**src/rtl/pipe_hazard_ctrl.sv**
```systemverilog
// Stall/flush scheduler for the 5-stage pipeline: per-cycle PC/IF-ID/ID-EX/EX-MEM load/hold/bubble decisions.
// Control outputs are combinational (zero latency); FSM, wait timer, mem_err and perf counters are registered.
module pipe_hazard_ctrl #(
  parameter int REG_ADDR_WIDTH = 5,
  parameter int OPCODE_WIDTH   = 7,
  parameter int CNT_WIDTH      = 16,
  parameter int MEM_TIMEOUT    = 15
) (
  input  logic                      clk,
  input  logic                      rst,
  input  logic [OPCODE_WIDTH-1:0]   id_opcode,
  input  logic [REG_ADDR_WIDTH-1:0] id_rs1,
  input  logic [REG_ADDR_WIDTH-1:0] id_rs2,
  input  logic                      ex_mem_read,
  input  logic [REG_ADDR_WIDTH-1:0] ex_rd,
  input  logic                      ex_branch_taken,
  input  logic                      imem_ready,
  input  logic                      dmem_req,
  input  logic                      dmem_ready,
  output logic                      pc_write,
  output logic                      ifid_hold,
  output logic                      ifid_flush,
  output logic                      idex_hold,
  output logic                      idex_bubble,
  output logic                      exmem_hold,
  output logic                      mem_err,
  output logic [1:0]                ctrl_state,
  output logic [CNT_WIDTH-1:0]      stall_cnt,
  output logic [CNT_WIDTH-1:0]      flush_cnt
);

  typedef enum logic [1:0] {
    RUN      = 2'b00,
    MEM_WAIT = 2'b01,
    ILL_2    = 2'b10,
    ILL_3    = 2'b11
  } state_e;

  localparam int WW = $clog2(MEM_TIMEOUT + 1);

  localparam logic [OPCODE_WIDTH-1:0] OP_LUI   = OPCODE_WIDTH'(7'b0110111);
  localparam logic [OPCODE_WIDTH-1:0] OP_AUIPC = OPCODE_WIDTH'(7'b0010111);
  localparam logic [OPCODE_WIDTH-1:0] OP_JAL   = OPCODE_WIDTH'(7'b1101111);
  localparam logic [OPCODE_WIDTH-1:0] OP_R     = OPCODE_WIDTH'(7'b0110011);
  localparam logic [OPCODE_WIDTH-1:0] OP_S     = OPCODE_WIDTH'(7'b0100011);
  localparam logic [OPCODE_WIDTH-1:0] OP_B     = OPCODE_WIDTH'(7'b1100011);

  state_e               state_q, state_d;
  logic [WW-1:0]        wait_cnt_q, wait_cnt_d;
  logic                 mem_err_q, mem_err_d;
  logic [CNT_WIDTH-1:0] stall_cnt_q, stall_cnt_d;
  logic [CNT_WIDTH-1:0] flush_cnt_q, flush_cnt_d;

  logic uses_rs1, uses_rs2, load_use;
  logic freeze, run_rows, flush_evt;

  assign uses_rs1 = (id_opcode != OP_LUI) && (id_opcode != OP_AUIPC) && (id_opcode != OP_JAL);
  assign uses_rs2 = (id_opcode == OP_R) || (id_opcode == OP_S) || (id_opcode == OP_B);
  assign load_use = ex_mem_read && (ex_rd != '0) &&
                    ((uses_rs1 && (ex_rd == id_rs1)) || (uses_rs2 && (ex_rd == id_rs2)));

  // Next state; freeze and run_rows select which output rule applies below.
  always_comb begin
    state_d    = state_q;
    wait_cnt_d = wait_cnt_q;
    mem_err_d  = mem_err_q;
    freeze     = 1'b0;
    run_rows   = 1'b0;
    case (state_q)
      RUN: begin
        if (dmem_req && !dmem_ready) begin
          freeze     = 1'b1;
          state_d    = MEM_WAIT;
          wait_cnt_d = WW'(1);
        end else begin
          run_rows = 1'b1;
        end
      end
      MEM_WAIT: begin
        if (dmem_ready) begin
          run_rows   = 1'b1;
          state_d    = RUN;
          wait_cnt_d = '0;
        end else if (wait_cnt_q == WW'(MEM_TIMEOUT)) begin
          // Access abandoned: flag it and let the pipeline move on.
          mem_err_d  = 1'b1;
          run_rows   = 1'b1;
          state_d    = RUN;
          wait_cnt_d = '0;
        end else begin
          freeze     = 1'b1;
          wait_cnt_d = wait_cnt_q + WW'(1);
        end
      end
      default: begin
        state_d    = RUN;
        wait_cnt_d = '0;
      end
    endcase
  end

  always_comb begin
    pc_write    = 1'b0;
    ifid_hold   = 1'b0;
    ifid_flush  = 1'b0;
    idex_hold   = 1'b0;
    idex_bubble = 1'b0;
    exmem_hold  = 1'b0;
    flush_evt   = 1'b0;
    if (rst) begin
      ifid_flush  = 1'b1;
      idex_bubble = 1'b1;
    end else if (freeze) begin
      ifid_hold  = 1'b1;
      idex_hold  = 1'b1;
      exmem_hold = 1'b1;
    end else if (run_rows) begin
      // Branch outranks load-use: the stalled instruction is squashed anyway.
      if (ex_branch_taken) begin
        pc_write    = 1'b1;
        ifid_flush  = 1'b1;
        idex_bubble = 1'b1;
        flush_evt   = 1'b1;
      end else if (load_use) begin
        ifid_hold   = 1'b1;
        idex_bubble = 1'b1;
      end else if (!imem_ready) begin
        ifid_flush = 1'b1;
      end else begin
        pc_write = 1'b1;
      end
    end else begin
      pc_write = 1'b1;
    end
  end

  always_comb begin
    stall_cnt_d = stall_cnt_q;
    flush_cnt_d = flush_cnt_q;
    if (!pc_write && (stall_cnt_q != '1)) stall_cnt_d = stall_cnt_q + CNT_WIDTH'(1);
    if (flush_evt && (flush_cnt_q != '1)) flush_cnt_d = flush_cnt_q + CNT_WIDTH'(1);
  end

  always_ff @(posedge clk or posedge rst) begin
    if (rst) begin
      state_q     <= RUN;
      wait_cnt_q  <= '0;
      mem_err_q   <= 1'b0;
      stall_cnt_q <= '0;
      flush_cnt_q <= '0;
    end else begin
      state_q     <= state_d;
      wait_cnt_q  <= wait_cnt_d;
      mem_err_q   <= mem_err_d;
      stall_cnt_q <= stall_cnt_d;
      flush_cnt_q <= flush_cnt_d;
    end
  end

  assign mem_err    = mem_err_q;
  assign ctrl_state = state_q;
  assign stall_cnt  = stall_cnt_q;
  assign flush_cnt  = flush_cnt_q;

endmodule
```
**config.mk**
```make
export PLATFORM = ihp-sg13g2
export DESIGN_NAME = pipe_hazard_ctrl
export DESIGN_NICKNAME = d
export VERILOG_FILES = /design/src/rtl/pipe_hazard_ctrl.sv
export SDC_FILE = /design/constraint.sdc
export NUM_CORES = 1
export LEC_CHECK = 0
export BUFFER_PORTS_ARGS = -buffer_cell sg13g2_buf_2
export CORE_ASPECT_RATIO = 0.7
export CORE_MARGIN = 18
export CORE_UTILIZATION = 30
export DETAILED_ROUTE_END_ITERATION = 12
export GPL_ROUTABILITY_DRIVEN = 0
export SYNTH_ARGS = -nofsm -noshare
export SYNTH_HDL_FRONTEND = slang
export SYNTH_SLANG_ARGS = --single-unit
```
**constraint.sdc**
```tcl
create_clock -name clk -period 1.51 [get_ports clk]
set_clock_uncertainty 0.1 [all_clocks]
set_input_delay 0 -clock clk [delete_from_list [all_inputs] [get_ports clk]]
set_output_delay 0 -clock clk [all_outputs]
set_load 0.02 [all_outputs]
```
==> impl_metrics.json, run 1 <==
{
  "crit_buf_inv": 5,
  "antenna_found_initial": 0,
  "dp.cells": 278,
  "cts-root-buf": "buf_4",
  "synth_cell_types": 27,
  "grt_max_degree": 9,
  "cp.arrival_ps": 1430,
  "vias": 1631,
  "io_pins": 70,
  "fin_area_sq_um": 4570,
  "instances_no_fill": 302,
  "die_h_um": 127,
  "synth-xor-area-share": 0.167,
  "syn_nets": 226,
  "numCtsBuffers": 9,
  "finalWorstSetupSlack_ps": 96.7,
  "ff2ff_path_depth": 8,
  "n_antenna_cell": 0,
  "grt_pass1_vias": 1791,
  "synth_top_area_frac": 0.521,
  "die-area_sq_um": 21200,
  "pre_cts_ws_ps": 36.4,
  "drtIter0Drc": 73,
  "tap_cells": 0,
  "rrSetupSlack_ps": 100,
  "initial_core_util": 0.316,
  "fin_crit_ps": 1410,
  "hold_class": "in -> async",
  "synth_comb_area_leader": "simple AND/OR/NAND/NOR gates",
  "final_net_count": 331,
  "crit_type": "in -> reg",
  "power_density_nw_per_um2": 579,
  "path_common_cell": "dlygate4sd3_1",
  "drc": 0,
  "hpwl_mm": 5.88,
  "yosys-mux-area-fraction": 0.00508,
  "path_cells": "dlygate4sd3_1 -> buf_2 -> inv_1 -> nand2_1 -> dlygate4sd3_1 -> nand3b_1 -> o21ai_1 -> dlygate4sd3_1",
  "critPathRequiredTime_ps": 1520,
  "fmax_ghz": 0.708,
  "tightest_slew_ps": 236,
  "via_per_inst": 5.40,
  "synthSimpleGateAreaFrac": 0.219,
  "fp-row-count": 23,
  "cts_tree": "built",
  "yosysMostFrequentCell": "dfrbpq_1",
  "fillCellCount": 716,
  "outcome": "finished clean",
  "synth.avg_cell_area_sq_um": 18.1,
  "peakVddDrop_mv": 8.95,
  "crit_slowest_cell": "dlygate4sd3_1",
  "grt_pass1_wl_mm": 11.1,
  "clk_path_buf_depth": 2,
  "first_pass_iters": 4,
  "setup_viol": 0,
  "yosysTopAreaCell": "dfrbpq_1",
  "slowest_delay_ps": 380,
  "clock-sinks": 38,
  "r2r-start": "flush_cnt[0]",
  "synth_common_cells": "38 x dfrbpq_1, 34 x xnor2_1, 21 x nand3_1",
  "cp_top_family": "buffers and inverters",
  "relSlewSlack": 0.906,
  "io_buffer_count": 68,
  "ant_nets": 0,
  "grt_use_total": 0.0478,
  "synth_compound_area_frac": 0.0503,
  "synth_seq_cells": 38,
  "finalHoldViolCount": 0,
  "die_w_um": 166,
  "critPathCaptureType": "register",
  "synth_flop_cell": "dfrbpq_1",
  "wire_per_inst_um": 24.2,
  "cap_violations": 0,
  "finalMaxSlewViolations": 0,
  "syn_inst": 197,
  "timing.rr.end": "flush_cnt[8]",
  "area_growth_pct": 27.9,
  "core-area_sq_um": 11300,
  "worstPathMaxFanout": 5,
  "synth_top_cells_by_area": "dfrbpq_1 52%, xnor2_1 14%, nand3_1 5.3%",
  "htree_levels": 3,
  "synth-seq-area-share": 0.521,
  "insertion_delay_ps": 230,
  "dpl_cell_area_sq_um": 4270,
  "drt-total-wl_mm": 7.30,
  "clk_pin_slew_ps": 40,
  "fanout_violations": 0,
  "drive_above_1_share": 0.291,
  "grt_overflow_total": 0,
  "syn-cell-area_sq_um": 3570,
  "cp-start-kind": "input port",
  "p_leak_uw": 0.443,
  "ys_warn_count": 1,
  "fin_crit_sh": 0.936
}
-- report_power, final --
part | internal [uW] | total [uW] | switching [uW]
clock network | 222 | 444 | 221
logic | 235 | 500 | 265
registers | 1600 | 1700 | 103
total | 2060 | 2650 | 590
-- final cells by class --
class,instances,area (sq um),share of cell area
timing repair buffer,101,931,0.204
sequential,38,1870,0.408
inverter,7,38.1,0.00834
clock buffer,9,131,0.0286
clock inverter,2,10.9,0.00238
multi-input combinational,144,1590,0.347
tie,1,7.26,0.00159
-- cells by family after synthesis --
logic type	count (synthesis)
AOI/OAI and AO/OA	19
xor gates and xnor gates	41
other	1
and+or+nand+nor	83
buffers and inverters	14
muxes	1
DFF	38
-- metrics by stage --
stage          hold WS, ps  TNS, ps  utilization  power [uW]
6_report              28.9        0        0.404        2650
3_5_place_dp           140        0        0.378        2210
4_1_cts               29.9        0        0.396        2660
5_1_grt               43.8    -8.38        0.404        2770
3_3_place_gp           152        0        0.378        2200
2_1_floorplan        -24.3        0            -        1980
-- layout by cell type, fill, tap and decap left out, types with 2 or more instances in the layout --
cell           count
a21o_1             2
a21oi_1            6
and2_1            10
and3_1             2
and4_1             4
buf_1             24
buf_2             71
buf_4              9
buf_8              2
dfrbpq_1          35
dfrbpq_2           3
dlygate4sd3_1      4
inv_1              9
nand2_1           13
nand2b_1           5
nand3_1           21
nand4_1           11
nor2_1             5
nor2b_1            3
nor3_1             2
o21ai_1           11
xnor2_1           34
xor2_1             7
-- flip-flops by register name, indices dropped and copies added (netlist names) --
signal / cells
ctrl_state: 1
flush_cnt: 16
mem_err: 1
stall_cnt: 16
wait_cnt_q: 4
-- repair_timing --
action                                  in CTS  in global routing
resized for setup                            0                  7
endpoints found under the setup margin       0                 26
setup buffers                                0                  9
hold buffers                                 4                  0
endpoints found under the hold margin        4                  0
-- worst max path at each step --
stage                  startpoint       endpoint  cells after the start
finish                 dmem_ready  wait_cnt_q[3]                      8
detailed placement  wait_cnt_q[2]   flush_cnt[8]                      8
CTS                 wait_cnt_q[2]   flush_cnt[8]                      8
global placement    wait_cnt_q[2]   flush_cnt[8]                      8
global route        wait_cnt_q[3]       pc_write                      9
floorplan                     rst   flush_cnt[2]                      7
-- routing by layer --
| metal | GRT usage | wire, um |
|---|---|---|
| Metal5 | 0 | 0 |
| Metal2 | 0.116 | 4060 |
| Metal4 | 0 | 51 |
| Metal3 | 0.0801 | 3190 |
Note: power is estimated with default switching activity, not from simulation.
==> run 2: changes to the inputs <==
- MAX_ROUTING_LAYER: unset -> Metal4
==> impl_metrics.json, run 2 (synthesis gave the netlist of run 1 again) <==
{
  "finalMaxSlewViolations": 0,
  "first_pass_iters": 4,
  "power_density_nw_per_um2": 580,
  "worstPathMaxFanout": 5,
  "setup_viol": 0,
  "cap_violations": 0,
  "tap_cells": 0,
  "hold_class": "in -> async",
  "final_net_count": 331,
  "insertion_delay_ps": 230,
  "critPathLaunch": "dmem_ready",
  "r2r-start": "flush_cnt[0]",
  "instances_no_fill": 302,
  "hpwl_mm": 5.88,
  "cts-root-buf": "buf_4",
  "fin_crit_sh": 0.936,
  "grt_max_degree": 9,
  "cp.arrival_ps": 1430,
  "fillCellCount": 716,
  "numCtsBuffers": 9,
  "final_cell_mix": "71 x buf_2, 35 x dfrbpq_1, 34 x xnor2_1",
  "core-area_sq_um": 11300,
  "initial_core_util": 0.316,
  "drt-total-wl_mm": 7.30,
  "io_pins": 70,
  "peakVddDrop_mv": 8.95,
  "die-area_sq_um": 21200,
  "die_h_um": 127,
  "layout_commonest_cell": "buf_2",
  "n_antenna_cell": 0,
  "timing.rr.end": "flush_cnt[8]",
  "fp-row-count": 23,
  "cp-start-kind": "input port",
  "relSlewSlack": 0.907,
  "vias": 1643,
  "grt_pass1_wl_mm": 11.1,
  "antenna_found_initial": 0,
  "htree_levels": 3,
  "finalHoldViolCount": 0,
  "clock-sinks": 38,
  "fmax_ghz": 0.708,
  "drtIter0Drc": 75,
  "clk_path_buf_depth": 2,
  "wire_per_inst_um": 24.2,
  "ant_nets": 0,
  "fin_crit_ps": 1410,
  "drc": 0,
  "tightest_slew_ps": 233,
  "clk_pin_slew_ps": 40,
  "critPathCaptureType": "register",
  "grt_overflow_total": 0,
  "fanout_violations": 0,
  "cts_tree": "built",
  "fin_area_sq_um": 4570,
  "area_growth_pct": 27.9,
  "outcome": "finished clean",
  "p_leak_uw": 0.443,
  "grt_use_total": 0.0669,
  "ff2ff_path_depth": 8,
  "dp.cells": 278,
  "drive_above_1_share": 0.291,
  "rrSetupSlack_ps": 100,
  "crit_type": "in -> reg",
  "io_buffer_count": 68,
  "die_w_um": 166,
  "via_per_inst": 5.44,
  "critPathRequiredTime_ps": 1520,
  "grt_pass1_vias": 1800,
  "dpl_cell_area_sq_um": 4270
}
-- run 2: cell counts in the layout (fill, tap and decap cells not counted) --
No cell type changed its count.
-- run 2: final cells by class --
type / count / area, sq um / area share
Multi-Input combinational cell: 144 / 1590 / 0.347
Timing Repair Buffer: 101 / 931 / 0.204
Tie cell: 1 / 7.26 / 0.00159
Sequential cell: 38 / 1870 / 0.408
Clock buffer: 9 / 131 / 0.0286
Clock inverter: 2 / 10.9 / 0.00238
Inverter: 7 / 38.1 / 0.00834
-- run 2: layer usage --
layer   GRT usage  up-vias  share of wire  routed length, um
Metal5          -        -              0                  0
Metal2      0.116      708           0.55               4040
Metal1          -      909              -                  -
Metal3     0.0803       26           0.44               3180
Metal4          0        0          0.011                 83
-- run 2: worst max-delay path: stages --
cell and delay (ps):
dlygate4sd3_1 360, buf_2 80, inv_1 70, nand2_1 60
dlygate4sd3_1 380, nand3b_1 50, o21ai_1 40, dlygate4sd3_1 380
-- run 2: worst max path at each step --
stage / end / slack (ps) / cells past startpoint
after floorplan: flush_cnt[2] / 20 / 7
after global placement: flush_cnt[8] / 80 / 8
after detailed placement: flush_cnt[8] / 40 / 8
after CTS: flush_cnt[8] / 10 / 8
after global routing: pc_write / -8 / 9
final: wait_cnt_q[3] / 100 / 8
-- run 2: metrics by stage --
step                      utilization  setup slack, ps  TNS [ps]  hold slack, ps  total power (uW)
after floorplan                     -             22.4         0           -24.3              1980
after global placement          0.378             76.2         0             152              2200
after detailed placement        0.378             36.4         0             140              2210
after CTS                       0.396             11.5         0            29.9              2660
after global routing            0.404            -8.38     -8.38            43.8              2780
final                           0.404             96.9         0            27.3              2650
-- run 2: repair_timing --
action                                 CTS  global route
gates resized for setup                  0             7
setup endpoints to repair                0            26
hold buffers                             4             0
setup buffers                            0             9
endpoints found under the hold margin    4             0
-- run 2: where the power goes --
group          switching (uW)  internal, uW  total [uW]
registers                 103          1600        1700
logic                     267           235         501
clock network             225           222         447
total                     595          2060        2650
==> run 3: changes to the inputs <==
- CORE_ASPECT_RATIO: 0.7 -> 1.25
==> impl_metrics.json, run 3 (synthesis gave the netlist of run 1 again) <==
{
  "pre_cts_ws_ps": 21.0,
  "drc": 0,
  "grt_pass1_wl_mm": 10.7,
  "drtIter0Drc": 27,
  "r2r-start": "stall_cnt[2]",
  "final_cell_mix": "71 x buf_2, 35 x dfrbpq_1, 34 x xnor2_1",
  "insertion_delay_ps": 220,
  "cts-root-buf": "buf_4",
  "grt_pass1_vias": 1705,
  "grt_max_degree": 9,
  "clk_path_buf_depth": 2,
  "grt_use_total": 0.0652,
  "area.sequential_sq_um": 1870,
  "n_antenna_cell": 0,
  "fin_crit_sh": 0.930,
  "multi_input_area_sq_um": 1590,
  "critPathRequiredTime_ps": 1520,
  "p_leak_uw": 0.472,
  "fanout_violations": 0,
  "ant_nets": 0,
  "ff2ff_path_depth": 7,
  "antenna_found_initial": 0,
  "fillCellCount": 758,
  "fin_total_pwr_uw": 2640,
  "fin_crit_ps": 1400,
  "rrSetupSlack_ps": 110,
  "area_growth_pct": 26.1,
  "fp-row-count": 32,
  "critPathCaptureType": "register",
  "io_pins": 70,
  "use_metal2": 0.112,
  "hpwl_mm": 5.63,
  "drt-total-wl_mm": 6.86,
  "htree_levels": 3,
  "via_per_inst": 5.39,
  "use_metal4": 0,
  "fmax_ghz": 0.712,
  "first_pass_iters": 4,
  "crit_type": "in -> reg",
  "outcome": "finished clean",
  "finish.utilization": 0.384,
  "finalMaxSlewViolations": 0,
  "metal3_usage": 0.0786,
  "worstPathMaxFanout": 5,
  "hold_class": "in -> async",
  "layout_commonest_cell": "buf_2",
  "tightest_slew_ps": 253,
  "hold_slack_ps": 15.4,
  "cp.arrival_ps": 1410,
  "setup_viol": 0,
  "io_buffer_count": 68,
  "die_w_um": 134,
  "finalHoldViolCount": 0,
  "busiest_layer": "Metal2",
  "finalWorstSetupSlack_ps": 106,
  "cap_violations": 0,
  "cts_tree": "built",
  "vias": 1595,
  "tap_cells": 0,
  "core-area_sq_um": 11700,
  "grt_setup_unrepaired": "no",
  "grt_overflow_total": 0,
  "die-area_sq_um": 21100,
  "timing.rr.end": "stall_cnt[1]",
  "drive_above_1_share": 0.294,
  "clock-sinks": 38,
  "peakVddDrop_mv": 3.95,
  "clk_pin_slew_ps": 40,
  "setup_tns_ps": 0,
  "numCtsBuffers": 9,
  "wire_per_inst_um": 23.2,
  "die_h_um": 158,
  "initial_core_util": 0.305,
  "final_net_count": 325,
  "cp-start-kind": "input port",
  "relSlewSlack": 0.899,
  "power_density_nw_per_um2": 587
}
-- run 3: changes by cell type in the layout (fill, tap and decap cells not counted) --
cell	change
and2_2	-1
nor2b_2	+1
buf_1	-5
buf_4	+1
buf_8	-2
and2_1	+1
nor2b_1	-1
-- run 3: final cells by class --
| type | instances | area share |
|---|---|---|
| flip-flops and latches | 38 | 0.415 |
| multi-input cells | 144 | 0.353 |
| repair buffers | 95 | 0.191 |
| clock buffers | 9 | 0.0290 |
| inverters | 7 | 0.00846 |
| clock inverters | 2 | 0.00242 |
| tie cells | 1 | 0.00161 |
-- run 3: worst max path at each step --
| stage | startpoint | to | depth (start not counted) |
|---|---|---|---|
| final | dmem_ready | wait_cnt_q[3] | 8 |
| after global routing | wait_cnt_q[3] | pc_write | 8 |
| after CTS | stall_cnt[2] | stall_cnt[1] | 7 |
| after detailed placement | stall_cnt[2] | stall_cnt[1] | 7 |
| after global placement | stall_cnt[1] | stall_cnt[3] | 7 |
| after floorplan | rst | flush_cnt[2] | 7 |
-- run 3: routing by layer --
metal | up-vias | wire [um]
Metal1 | 900 | -
Metal3 | 10 | 3240
Metal2 | 685 | 3570
Metal4 | 0 | 45
Metal5 | - | 0
-- run 3: per-stage QoR --
step	cells	instance area [sq um]
2_1_floorplan	197	3570
3_5_place_dp	278	4250
6_report	296	4500
3_3_place_gp	278	4250
5_1_grt	296	4500
4_1_cts	293	4460
-- run 3: power by group --
group	switching, uW	total [uW]	internal, uW
logic	286	522	236
clock network	216	438	222
registers	83.9	1680	1600
total	586	2640	2060
-- run 3: what timing repair did --
item,in CTS,in global routing
endpoints found under the hold margin,4,0
hold buffers,4,0
setup buffers,0,3
gates resized for setup,1,8
pin swaps,0,1
setup endpoints to repair,1,22
-- run 3: worst max-delay path, cell delays in order --
cell	delay (ps)
dlygate4sd3_1	360
buf_2	70
inv_1	80
nand2_1	50
dlygate4sd3_1	380
nand3b_1	50
o21ai_1	40
dlygate4sd3_1	380
